### config.mk
export PLATFORM = ihp-sg13g2
export DESIGN_NAME = gpr_write_arbiter
export DESIGN_NICKNAME = d
export VERILOG_FILES = /design/src/rtl/gpr_write_arbiter.sv
export SDC_FILE = /design/constraint.sdc
export NUM_CORES = 1
export LEC_CHECK = 0
export CORE_MARGIN = 25
export CORE_UTILIZATION = 55
export CTS_CLUSTER_DIAMETER = 80
export CTS_CLUSTER_SIZE = 8
export DETAILED_ROUTE_END_ITERATION = 12
export DONT_BUFFER_PORTS = 1
export GPL_ROUTABILITY_DRIVEN = 1
export PLACE_DENSITY = 0.72
export SYNTH_ARGS = -nofsm -noshare
export SYNTH_HDL_FRONTEND = slang
export SYNTH_SLANG_ARGS = --single-unit
export TNS_END_PERCENT = 1
### constraint.sdc
create_clock -name i_clk -period 1.6 [get_ports i_clk]
set_clock_uncertainty 0.1 [all_clocks]
set_input_delay 0.24 -clock i_clk [delete_from_list [all_inputs] [get_ports i_clk]]
set_output_delay 0.24 -clock i_clk [all_outputs]
set_load 0.03 [all_outputs]
### src/rtl/gpr_write_arbiter.sv
// Round-robin arbiter sharing the single GPR write port among num_req write-back requesters,
// with a one-cycle registered write and combinational read forwarding from that write.
`ifndef L2_REG_FILE_SIZE
`define L2_REG_FILE_SIZE 5
`endif
`ifndef WORD_SIZE
`define WORD_SIZE 32
`endif

module gpr_write_arbiter #(
  parameter int num_req     = 3,
  parameter int l2_num_regs = `L2_REG_FILE_SIZE,
  parameter int word_size   = `WORD_SIZE
) (
  input  logic                           i_clk,
  input  logic                           i_rst,
  input  logic [num_req-1:0]             i_req_valid,
  input  logic [num_req*l2_num_regs-1:0] i_req_sel,
  input  logic [num_req*word_size-1:0]   i_req_data,
  output logic [num_req-1:0]             o_req_ready,
  input  logic                           i_hold,
  output logic                           o_load_gpr,
  output logic [l2_num_regs-1:0]         o_load_gpr_sel,
  output logic [word_size-1:0]           o_load_gpr_data,
  input  logic [l2_num_regs-1:0]         i_read_A_sel,
  input  logic [l2_num_regs-1:0]         i_read_B_sel,
  input  logic [word_size-1:0]           i_rf_A_data,
  input  logic [word_size-1:0]           i_rf_B_data,
  output logic [word_size-1:0]           o_read_A_data,
  output logic [word_size-1:0]           o_read_B_data
);

  localparam int PW = (num_req > 1) ? $clog2(num_req) : 1;

  logic [PW-1:0]          ptr_q, ptr_d;
  logic                   load_q, load_d;
  logic [l2_num_regs-1:0] sel_q, sel_d;
  logic [word_size-1:0]   data_q, data_d;

  logic [num_req-1:0]     grant;
  logic                   found;
  logic [PW-1:0]          gidx;

  // Scan from ptr upward, wrapping, and take the first valid requester.
  always_comb begin
    int idx;
    grant = '0;
    found = 1'b0;
    gidx  = '0;
    idx   = 0;
    if (!i_rst && !i_hold) begin
      for (int i = 0; i < num_req; i++) begin
        idx = (int'(ptr_q) + i) % num_req;
        if (!found && i_req_valid[idx]) begin
          found      = 1'b1;
          grant[idx] = 1'b1;
          gidx       = idx[PW-1:0];
        end
      end
    end
  end

  assign o_req_ready = grant;

  always_comb begin
    ptr_d  = ptr_q;
    load_d = 1'b0;
    sel_d  = sel_q;
    data_d = data_q;
    if (found) begin
      ptr_d  = (int'(gidx) == num_req - 1) ? '0 : gidx + PW'(1);
      sel_d  = i_req_sel[gidx*l2_num_regs +: l2_num_regs];
      data_d = i_req_data[gidx*word_size +: word_size];
      // r0 is hard-wired: the write is consumed but never reaches the file.
      load_d = (sel_d != '0);
    end
  end

  always_ff @(posedge i_clk) begin
    if (i_rst) begin
      ptr_q  <= '0;
      load_q <= 1'b0;
      sel_q  <= '0;
      data_q <= '0;
    end else begin
      ptr_q  <= ptr_d;
      load_q <= load_d;
      sel_q  <= sel_d;
      data_q <= data_d;
    end
  end

  assign o_load_gpr      = load_q;
  assign o_load_gpr_sel  = sel_q;
  assign o_load_gpr_data = data_q;

  assign o_read_A_data = (load_q && (sel_q == i_read_A_sel)) ? data_q : i_rf_A_data;
  assign o_read_B_data = (load_q && (sel_q == i_read_B_sel)) ? data_q : i_rf_B_data;

endmodule

==> results of run 1 <==
-- layer usage --
layer	vias to the layer above	global-route usage, %	wire length (um)
Metal5	-	0	0
Metal4	0	0	293
Metal3	61	16.48	8895
Metal2	1374	25.98	10330
Metal1	1496	-	-
-- power breakdown --
part / switching [mW] / internal [mW]
Combinational: 0.273 / 0.178
Clock: 0.209 / 0.206
Sequential: 0.118 / 1.45
Total: 0.601 / 1.84
-- critical path, cell delays in order, from the launching register on --
cell and delay, ns:
dfrbpq_2 0.20, xor2_1 0.11, nor4_2 0.17, and3_2 0.20
buf_8 0.09, buf_2 0.08, buf_8 0.07, mux2_2 0.22
-- state kept, by name, indices dropped and copies added (netlist names) --
| signal | cells |
|---|---|
| ptr_q | 2 |
| o_load_gpr | 1 |
| o_load_gpr_sel | 5 |
| o_load_gpr_data | 32 |
-- kinds of logic (layout without fill, tap and decap cells) --
logic type      Yosys count  count (layout)  synth area share (%)
flops                    40              40                 31.81
simple gates             38              38                 5.980
compound gates          111             111                 23.47
other cells               1              40                0.1178
mux                      64              64                 18.85
buf+inv                 130             170                 17.41
xor+xnor                 10              10                 2.356
-- layout make-up --
cell class | instances | area share [%]
repair buffers | 62 | 10.45
flip-flops and latches | 40 | 28.47
multi-input cells | 223 | 47.19
clock buffers | 9 | 1.891
tie cells | 40 | 4.202
inverters | 99 | 7.799
-- placed cells by master (no fill, tap or decap), types with 5 or more instances in the layout --
cell type	n
buf_4	10
buf_8	5
a221oi_1	35
nand3_1	10
mux2_2	64
a21o_1	66
tiehi	40
buf_1	39
nand2_1	5
inv_1	99
dfrbpq_1	36
xor2_1	8
buf_2	12
a22oi_1	5
-- worst max path at each step --
stage | startpoint | cells past startpoint | slack, ns | end
2_1_floorplan | o_load_gpr_sel[0]$_SDFFE_PP0P_ | 6 | 0.14 | o_read_B_data[10]
6_report | o_load_gpr_sel[3]$_SDFFE_PP0P_ | 7 | -0.11 | o_read_A_data[8]
3_3_place_gp | i_read_B_sel[0] | 5 | -0.03 | o_read_B_data[26]
4_1_cts | o_load_gpr_sel[4]$_SDFFE_PP0P_ | 7 | -0.12 | o_read_B_data[23]
3_5_place_dp | i_read_A_sel[3] | 5 | -0.05 | o_read_A_data[27]
5_1_grt | o_load_gpr_sel[3]$_SDFFE_PP0P_ | 7 | -0.19 | o_read_A_data[25]
-- repair_timing --
item                       CTS  global route
pin swaps                    6             4
gates cloned                 0             0
hold endpoints to repair     2             0
setup buffers                3            10
setup endpoints to repair   60            65
hold buffers                 1             0
resized for setup           68            14
-- stage by stage --
stage	setup slack, ns	utilization [%]
3_5_place_dp	-0.05037	60.22
6_report	-0.1127	64.40
2_1_floorplan	0.1389	-
4_1_cts	-0.1233	63.23
5_1_grt	-0.1851	64.40
3_3_place_gp	-0.03487	60.16
==> impl_metrics.env, run 1 <==
export IMPL_status="finished, violations left"
export IMPL_violations="setup timing"
export IMPL_fin_cells=473
export IMPL_placed_area_mm2=0.006461
export IMPL_drv_cap=0
export IMPL_routed_wl_um=19520
export IMPL_clk_pin_slew_ns=0.04
export IMPL_fin_tns_setup_ns=-3.503
export IMPL_fp_dieW_um=155.8
export IMPL_dp_hpwl_um=17020
export IMPL_multi_input_area_mm2=0.003260
export IMPL_hold_ws_ns=0.03633
export IMPL_fillCellCount=567
export IMPL_drive_above_1_share_pct=22.20
export IMPL_clk_path_buf_depth=2
export IMPL_grt_pass1_vias=3098
export IMPL_row_count=27
export IMPL_setup_viol=56
export IMPL_slew_headroom_pct=88.99
export IMPL_fin_nets=666
export IMPL_dr_total_vias=2931
export IMPL_ff2ff_setup_slack_ns=0.17
export IMPL_setup_ws_ns=-0.1127
export IMPL_syn2layout_area_growth_pct=12.17
export IMPL_ys_types=28
export IMPL_period_share_pct=107.0
export IMPL_hold_viol=0
export IMPL_clock_sinks=40
export IMPL_place_inst=450
export IMPL_synthTopCellsByArea="dfrbpq_1 (32%), mux2_1 (19%), a21o_1 (14%)"
export IMPL_grt_setup_unrepaired="yes"
export IMPL_yosys_register_bits=40
export IMPL_fin_area_mm2=0.006909
export IMPL_tapCellCount=0
export IMPL_die_area_mm2=0.02428
export IMPL_start_kind="flip-flop"
export IMPL_crit_path_end_kind="primary output"
export IMPL_grt_first_pass_wirelength_um=26760
export IMPL_fmax_mhz=583.9
export IMPL_netlist_instances=394
export IMPL_cp_max_fo=4
export IMPL_reg2reg_from="ptr_q[1]$_SDFFE_PP0P_"
export IMPL_dieHeight_um=155.8
export IMPL_hold_path_cell_count=2
export IMPL_grtUsageTotal_pct=10.35
export IMPL_grt_max_degree=9
export IMPL_clk_latency_ns=0.22
export IMPL_wire_per_inst_um=41.27
export IMPL_power_leakage_nw=275.5
export IMPL_crit_arrival_ns=1.37
export IMPL_slew_viol_final=0
export IMPL_yosys_area_top_type_share_pct=31.81
export IMPL_cp_required_ns=1.26
export IMPL_core_area_mm2=0.01073
export IMPL_hold_class="input pin to flip-flop"
export IMPL_grt_antenna_before_repair=0
export IMPL_regArea_mm2=0.001967
export IMPL_synth_commonest_cells="inv_1 (99), a21o_1 (66), mux2_1 (64)"
export IMPL_path_class="flip-flop to primary output"
export IMPL_yosysMostFrequentCell="inv_1"
export IMPL_drt_iter0_markers=213
export IMPL_yosysSeqAreaShare_pct=31.81
export IMPL_power_mw=2.436
export IMPL_cts_tree="built"
export IMPL_io_buffers=0
export IMPL_worstHoldStart="i_req_sel[13]"
export IMPL_max_slew_worst_pin_slew_ns=0.2760
export IMPL_grt_overflow=0
export IMPL_power_density_mw_per_mm2=352.6
export IMPL_syn_area_mm2=0.006160
export IMPL_fin_crit_ns=1.713
export IMPL_numCtsBuffers=9
export IMPL_io_pins=296
export IMPL_r2r_cells=6
export IMPL_drtAntennaViolNets=0
export IMPL_root_buffer="buf_4"
export IMPL_start_util_pct=57.42
export IMPL_dr_pass1_iters=4
export IMPL_synthFlopType="dfrbpq_1"
export IMPL_yosysWarnings=1
export IMPL_synth_largest_area_cell="dfrbpq_1"
export IMPL_reg2reg_to="o_load_gpr_data[6]$_SDFFE_PP0P_"
export IMPL_drc=0
export IMPL_synth_area_per_cell_um2=15.63
export IMPL_ir_worst_vdd_uv=3028
export IMPL_vias_per_cell=6.197
export IMPL_diodes=0
export IMPL_worst_hold_path_endpoint="o_load_gpr_sel[3]$_SDFFE_PP0P_"
export IMPL_place_congestion=0.6370
export IMPL_cts_htree_levels=3
export IMPL_fanout_violations=0
(Power assumes the default switching activity.)
==> run 2: changes to the inputs <==
--- a/config.mk
+++ b/config.mk
@@ -5,14 +5,17 @@
 export SDC_FILE = /design/constraint.sdc
 export NUM_CORES = 1
 export LEC_CHECK = 0
+export CELL_PAD_IN_SITES_DETAIL_PLACEMENT = 1
+export CELL_PAD_IN_SITES_GLOBAL_PLACEMENT = 1
 export CORE_MARGIN = 25
-export CORE_UTILIZATION = 55
+export CORE_UTILIZATION = 46
 export CTS_CLUSTER_DIAMETER = 80
 export CTS_CLUSTER_SIZE = 8
 export DETAILED_ROUTE_END_ITERATION = 12
 export DONT_BUFFER_PORTS = 1
-export GPL_ROUTABILITY_DRIVEN = 1
-export PLACE_DENSITY = 0.72
+export GPL_ROUTABILITY_DRIVEN = 0
+export PLACE_DENSITY = 0.82
+export SLEW_MARGIN = 10
 export SYNTH_ARGS = -nofsm -noshare
 export SYNTH_HDL_FRONTEND = slang
 export SYNTH_SLANG_ARGS = --single-unit
==> impl_metrics.env, run 2 (synthesis results as in run 1) <==
export IMPL_slew_headroom_pct=85.31
export IMPL_grt_setup_unrepaired="yes"
export IMPL_hold_viol=0
export IMPL_clk_pin_slew_ns=0.04
export IMPL_fin_crit_ns=1.666
export IMPL_cp_max_fo=8
export IMPL_diodes=0
export IMPL_crit_path_end_kind="primary output"
export IMPL_wire_per_inst_um=45.04
export IMPL_slew_viol_final=0
export IMPL_grt_first_pass_wirelength_um=30190
export IMPL_hold_ws_ns=0.03788
export IMPL_vias_per_cell=6.429
export IMPL_layout_common_cells="inv_1 (99), a21o_1 (66), mux2_2 (64)"
export IMPL_syn2layout_area_growth_pct=14.40
export IMPL_fmax_mhz=600.4
export IMPL_cp_required_ns=1.26
export IMPL_period_share_pct=104.1
export IMPL_power_mw=2.487
export IMPL_ir_worst_vdd_uv=3369
export IMPL_path_class="flip-flop to primary output"
export IMPL_largest_register_ffs=32
export IMPL_io_buffers=0
export IMPL_dp_hpwl_um=18580
export IMPL_hold_path_cell_count=2
export IMPL_core_area_mm2=0.01306
export IMPL_hold_class="input pin to flip-flop"
export IMPL_fin_cells=473
export IMPL_drtAntennaViolNets=0
export IMPL_drive_above_1_share_pct=23.26
export IMPL_drc=0
export IMPL_violations="setup timing"
export IMPL_row_count=30
export IMPL_ff2ff_setup_slack_ns=0.17
export IMPL_power_density_mw_per_mm2=352.9
export IMPL_power_leakage_nw=376.7
export IMPL_cts_htree_levels=3
export IMPL_start_kind="flip-flop"
export IMPL_fanout_violations=0
export IMPL_cts_tree="built"
export IMPL_grt_pass1_vias=3261
export IMPL_routed_wl_um=21310
export IMPL_drv_cap=0
export IMPL_fillCellCount=892
export IMPL_grt_overflow=0
export IMPL_start_util_pct=47.15
export IMPL_fin_nets=666
export IMPL_grtUsageTotal_pct=10.07
export IMPL_r2r_cells=7
export IMPL_fp_dieW_um=165.7
export IMPL_clock_sinks=40
export IMPL_crit_arrival_ns=1.33
export IMPL_numCtsBuffers=9
export IMPL_clk_path_buf_depth=2
export IMPL_clk_latency_ns=0.22
export IMPL_root_buffer="buf_4"
export IMPL_setup_viol=47
export IMPL_setup_ws_ns=-0.06569
export IMPL_tapCellCount=0
export IMPL_dieHeight_um=165.7
export IMPL_die_area_mm2=0.02746
export IMPL_mostFrequentLayoutCell="inv_1"
export IMPL_max_slew_worst_pin_slew_ns=0.3683
export IMPL_io_pins=296
export IMPL_drt_iter0_markers=190
export IMPL_dr_pass1_iters=5
export IMPL_grt_antenna_before_repair=0
export IMPL_place_inst=455
export IMPL_dr_total_vias=3041
export IMPL_status="finished, violations left"
export IMPL_grt_max_degree=9
run 2: cell types whose count changed in the layout (fill, tap and decap cells not counted):
cell | before | now
buf_4 | 10 | 12
and3_2 | 2 | 1
buf_1 | 39 | 33
buf_8 | 5 | 13
buf_2 | 12 | 8
and3_1 | 0 | 1
run 2: power by group:
group	internal (mW)	switching (mW)
combinational	0.200	0.283
sequential	1.45	0.118
clock	0.206	0.227
run 2: path summary, 6_finish.rpt:
check                                    endpoint                      startpoint
hold / removal     o_load_gpr_sel[3]$_SDFFE_PP0P_                   i_req_sel[13]
setup reg to reg  o_load_gpr_data[8]$_SDFFE_PP0P_           ptr_q[1]$_SDFFE_PP0P_
setup / recovery                o_read_B_data[16]  o_load_gpr_sel[0]$_SDFFE_PP0P_
hold reg to reg             ptr_q[1]$_SDFFE_PP0P_           ptr_q[1]$_SDFFE_PP0P_
run 2: timing repair:
item                                    CTS  global route
setup buffers                             8             0
gates resized for setup                  76             8
endpoints found under the setup margin   64            65
hold buffers                              1             0
hold endpoints to repair                  2             0
pin swaps                                 7             0
run 2: area by class of cell:
cell class                      instances  area, um^2  area share, %
Timing Repair Buffer                   62       860.0          12.20
Tie cell                               40       290.3          4.119
Inverter                               99       538.9          7.647
Sequential cell                        40        1967          27.91
Clock buffer                            9       130.6          1.854
Multi-Input combinational cell        223        3260          46.27
run 2: worst max-delay path, stage by stage, from the launching register on:
cell and delay [ns]:
dfrbpq_2 0.19, xor2_1 0.12, nor4_2 0.17, and3_2 0.21
buf_8 0.11, buf_16 0.08, mux2_2 0.23
run 2: metrics by stage:
stage	instance area (um^2)	util (%)	setup slack [ns]	setup TNS, ns
floorplan	6443	-	0.1389	0
global placement	6535	50.03	-0.005463	-0.02758
detailed placement	6543	50.08	-0.06183	-0.9176
CTS	7024	53.76	-0.08973	-3.221
global route	7047	53.94	-0.1468	-6.783
finish	7047	53.94	-0.06569	-1.721
run 2: routing by layer:
metal / GRT usage (%) / up-vias / wire length, um
Metal1: - / 1495 / -
Metal2: 26.93 / 1457 / 11940
Metal3: 14.67 / 85 / 8890
Metal4: 0.06390 / 4 / 460
Metal5: 0 / - / 13
==> run 3: changes to the inputs <==
--- a/config.mk
+++ b/config.mk
@@ -5,16 +5,17 @@
 export SDC_FILE = /design/constraint.sdc
 export NUM_CORES = 1
 export LEC_CHECK = 0
+export ABC_AREA = 1
 export CELL_PAD_IN_SITES_DETAIL_PLACEMENT = 1
 export CELL_PAD_IN_SITES_GLOBAL_PLACEMENT = 1
 export CORE_MARGIN = 25
-export CORE_UTILIZATION = 46
+export CORE_UTILIZATION = 44
 export CTS_CLUSTER_DIAMETER = 80
 export CTS_CLUSTER_SIZE = 8
 export DETAILED_ROUTE_END_ITERATION = 12
 export DONT_BUFFER_PORTS = 1
 export GPL_ROUTABILITY_DRIVEN = 0
-export PLACE_DENSITY = 0.82
+export PLACE_DENSITY = 0.83
 export SLEW_MARGIN = 10
 export SYNTH_ARGS = -nofsm -noshare
 export SYNTH_HDL_FRONTEND = slang
==> impl_metrics.env, run 3 <==
export IMPL_yosysWarnings=1
export IMPL_netlist_instances=546
export IMPL_synth_commonest_cells="o21ai_1 (102), nand2_1 (92), nor2_1 (53)"
export IMPL_period_share_pct=115.5
export IMPL_grt_pass1_vias=4410
export IMPL_fin_area_mm2=0.008615
export IMPL_grt_first_pass_wirelength_um=35720
export IMPL_crit_path_end_kind="primary output"
export IMPL_hold_path_cell_count=2
export IMPL_yosysMostFrequentCell="o21ai_1"
export IMPL_violations="setup timing"
export IMPL_clk_path_buf_depth=2
export IMPL_yosys_area_top_type_share_pct=30.85
export IMPL_fin_util_pct=61.51
export IMPL_path_class="flip-flop to primary output"
export IMPL_setup_ws_ns=-0.2484
export IMPL_power_frac_clock_pct=16.1
export IMPL_grt_setup_unrepaired="yes"
export IMPL_wire_per_inst_um=36.58
export IMPL_drv_cap=0
export IMPL_synth_area_per_cell_um2=11.63
export IMPL_routed_wl_um=26670
export IMPL_drc=0
export IMPL_setup_viol=105
export IMPL_cts_tree="built"
export IMPL_cp_required_ns=1.26
export IMPL_syn_area_mm2=0.006352
export IMPL_clk_latency_ns=0.24
export IMPL_io_pins=296
export IMPL_hold_class="input pin to flip-flop"
export IMPL_crit_top_cell="nand2_2"
export IMPL_cp_max_fo=4
export IMPL_dr_pass1_iters=4
export IMPL_pwr_share_comb_pct=26.0
export IMPL_clock_sinks=40
export IMPL_sw_frac_of_total_pct=29.40
export IMPL_drive_above_1_share_pct=29.36
export IMPL_die_area_mm2=0.02895
export IMPL_power_density_mw_per_mm2=319.5
export IMPL_grt_overflow=0
export IMPL_slew_headroom_pct=90.96
export IMPL_max_slew_worst_pin_slew_ns=0.2268
export IMPL_p_sw_mw=0.8092
export IMPL_vias_per_cell=6.191
export IMPL_row_count=31
export IMPL_grt_max_degree=9
export IMPL_dp_hpwl_um=21470
export IMPL_fp_dieW_um=170.2
export IMPL_grt_antenna_before_repair=0
export IMPL_status="finished, violations left"
export IMPL_path_cells="xnor2_1 > nand2_2 > nand3_1 > buf_2 > nor3_2 > nor2b_2 > nand2_2 > nand2_2 > buf_8 > nand2_2 > nor2_2 > buf_8"
export IMPL_root_buffer="buf_4"
export IMPL_start_kind="flip-flop"
export IMPL_slowest_stage="dfrbpq_2"
export IMPL_dr_total_vias=4513
export IMPL_drt_iter0_markers=319
export IMPL_ys_types=25
export IMPL_layout_common_cells="o21ai_1 (102), nand2_1 (78), buf_2 (74)"
export IMPL_core_area_mm2=0.01401
export IMPL_drtAntennaViolNets=0
export IMPL_start_util_pct=45.36
export IMPL_p_seq_share_pct=57.8
export IMPL_syn2layout_area_growth_pct=35.62
export IMPL_pre_cts_ws_ns=-0.1355
export IMPL_io_buffers=0
export IMPL_fmax_mhz=541.0
export IMPL_power_leakage_nw=308.5
export IMPL_slew_viol_final=0
export IMPL_grtUsageTotal_pct=11.46
export IMPL_largest_register_ffs=32
export IMPL_synthFlopType="dfrbpq_1"
export IMPL_synthTopCellsByArea="dfrbpq_1 (31%), o21ai_1 (15%), nand2_1 (11%)"
export IMPL_tapCellCount=0
export IMPL_clk_pin_slew_ns=0.05
export IMPL_numCtsBuffers=9
export IMPL_fin_nets=922
export IMPL_fin_crit_ns=1.848
export IMPL_placed_area_mm2=0.007644
export IMPL_yosysSeqAreaShare_pct=30.85
export IMPL_synth_largest_area_cell="dfrbpq_1"
export IMPL_hold_viol=0
export IMPL_r2r_cells=15
export IMPL_fanout_violations=0
export IMPL_power_internal_mw=1.943
export IMPL_slowest_delay_ns=0.23
export IMPL_ir_worst_vdd_uv=4607
export IMPL_yosys_register_bits=40
export IMPL_dieHeight_um=170.2
export IMPL_crit_arrival_ns=1.51
export IMPL_cts_htree_levels=3
export IMPL_mostFrequentLayoutCell="o21ai_1"
export IMPL_diodes=0
-- run 3: changes by cell type after synthesis, moves of 37 or more --
cell / change
nor2_1: +52
a21o_1: -66
o21ai_1: +99
nand2_1: +87
mux2_1: -64
inv_1: -57
a21oi_1: +37
-- run 3: logic make-up after synthesis --
family          count (synthesis)  share of synthesized area (%)
simple gates                  269                          35.39
compound gates                144                          20.77
buf+inv                        86                          11.51
flops                          40                          30.85
xor+xnor                        6                          1.371
other cells                     1                         0.1143
-- run 3: final cells by class --
class	instances	area (um^2)
fill	1049	5391
inverter	46	286.7
clock buffer	9	130.6
multi-input combinational	419	3848
timing repair buffer	175	2090
tie	40	290.3
sequential	40	1969
-- run 3: repair_timing --
item | 4_1_cts | 5_1_grt
hold buffers | 1 | 0
pin swaps | 11 | 15
setup buffers | 21 | 9
gates resized for setup | 58 | 52
gates cloned | 0 | 0
hold endpoints to repair | 2 | 0
endpoints found under the setup margin | 99 | 106
-- run 3: worst max-delay path, delay by kind of cell (launching register included) --
| kind | cells | cell delay (ns) |
|---|---|---|
| buffers and inverters | 3 | 0.33 |
| AND/OR/NAND/NOR | 8 | 0.57 |
| XOR/XNOR | 1 | 0.15 |
| flip-flops | 1 | 0.23 |
-- run 3: through the flow --
stage                     instances  TNS, ns  total power, mW  hold slack (ns)
final                           729   -15.14            2.753          0.04751
after floorplan                 585        0            1.999           0.1927
after global placement          691        0            2.180           0.1945
after detailed placement        691   -3.024            2.212           0.1962
after CTS                       722   -9.133            2.695          0.04048
after global routing            729   -26.65            2.876          0.01562
-- run 3: power by group through the flow --
stage	logic (mW)	registers [mW]	clock network, mW
floorplan	0.415	1.58	0
global placement	0.576	1.60	0
detailed placement	0.606	1.61	0
CTS	0.652	1.59	0.451
global route	0.779	1.60	0.497
finish	0.717	1.59	0.444
-- run 3: path summary, 6_finish.rpt --
| check | start | end | slack (ns) |
|---|---|---|---|
| worst min-delay path | i_req_data[95] | o_load_gpr_data[31]$_SDFFE_PP0P_ | 0.05 |
| worst min register to register | o_load_gpr_sel[2]$_SDFFE_PP0P_ | o_load_gpr_sel[2]$_SDFFE_PP0P_ | 0.26 |
| worst max-delay path | ptr_q[1]$_SDFFE_PP0P_ | o_req_ready[0] | -0.25 |
| worst max register to register | ptr_q[1]$_SDFFE_PP0P_ | o_load_gpr_data[2]$_SDFFE_PP0P_ | -0.22 |
-- run 3: layer usage --
layer   wire (um)  part of all wire, %  vias to the layer above  track usage, %
Metal1          -                    -                     2171               -
Metal2      14570                   55                     2183           30.22
Metal3      10770                   40                      159           16.46
Metal4       1327                  5.0                        0          0.8130
Metal5          0                    0                        -               0
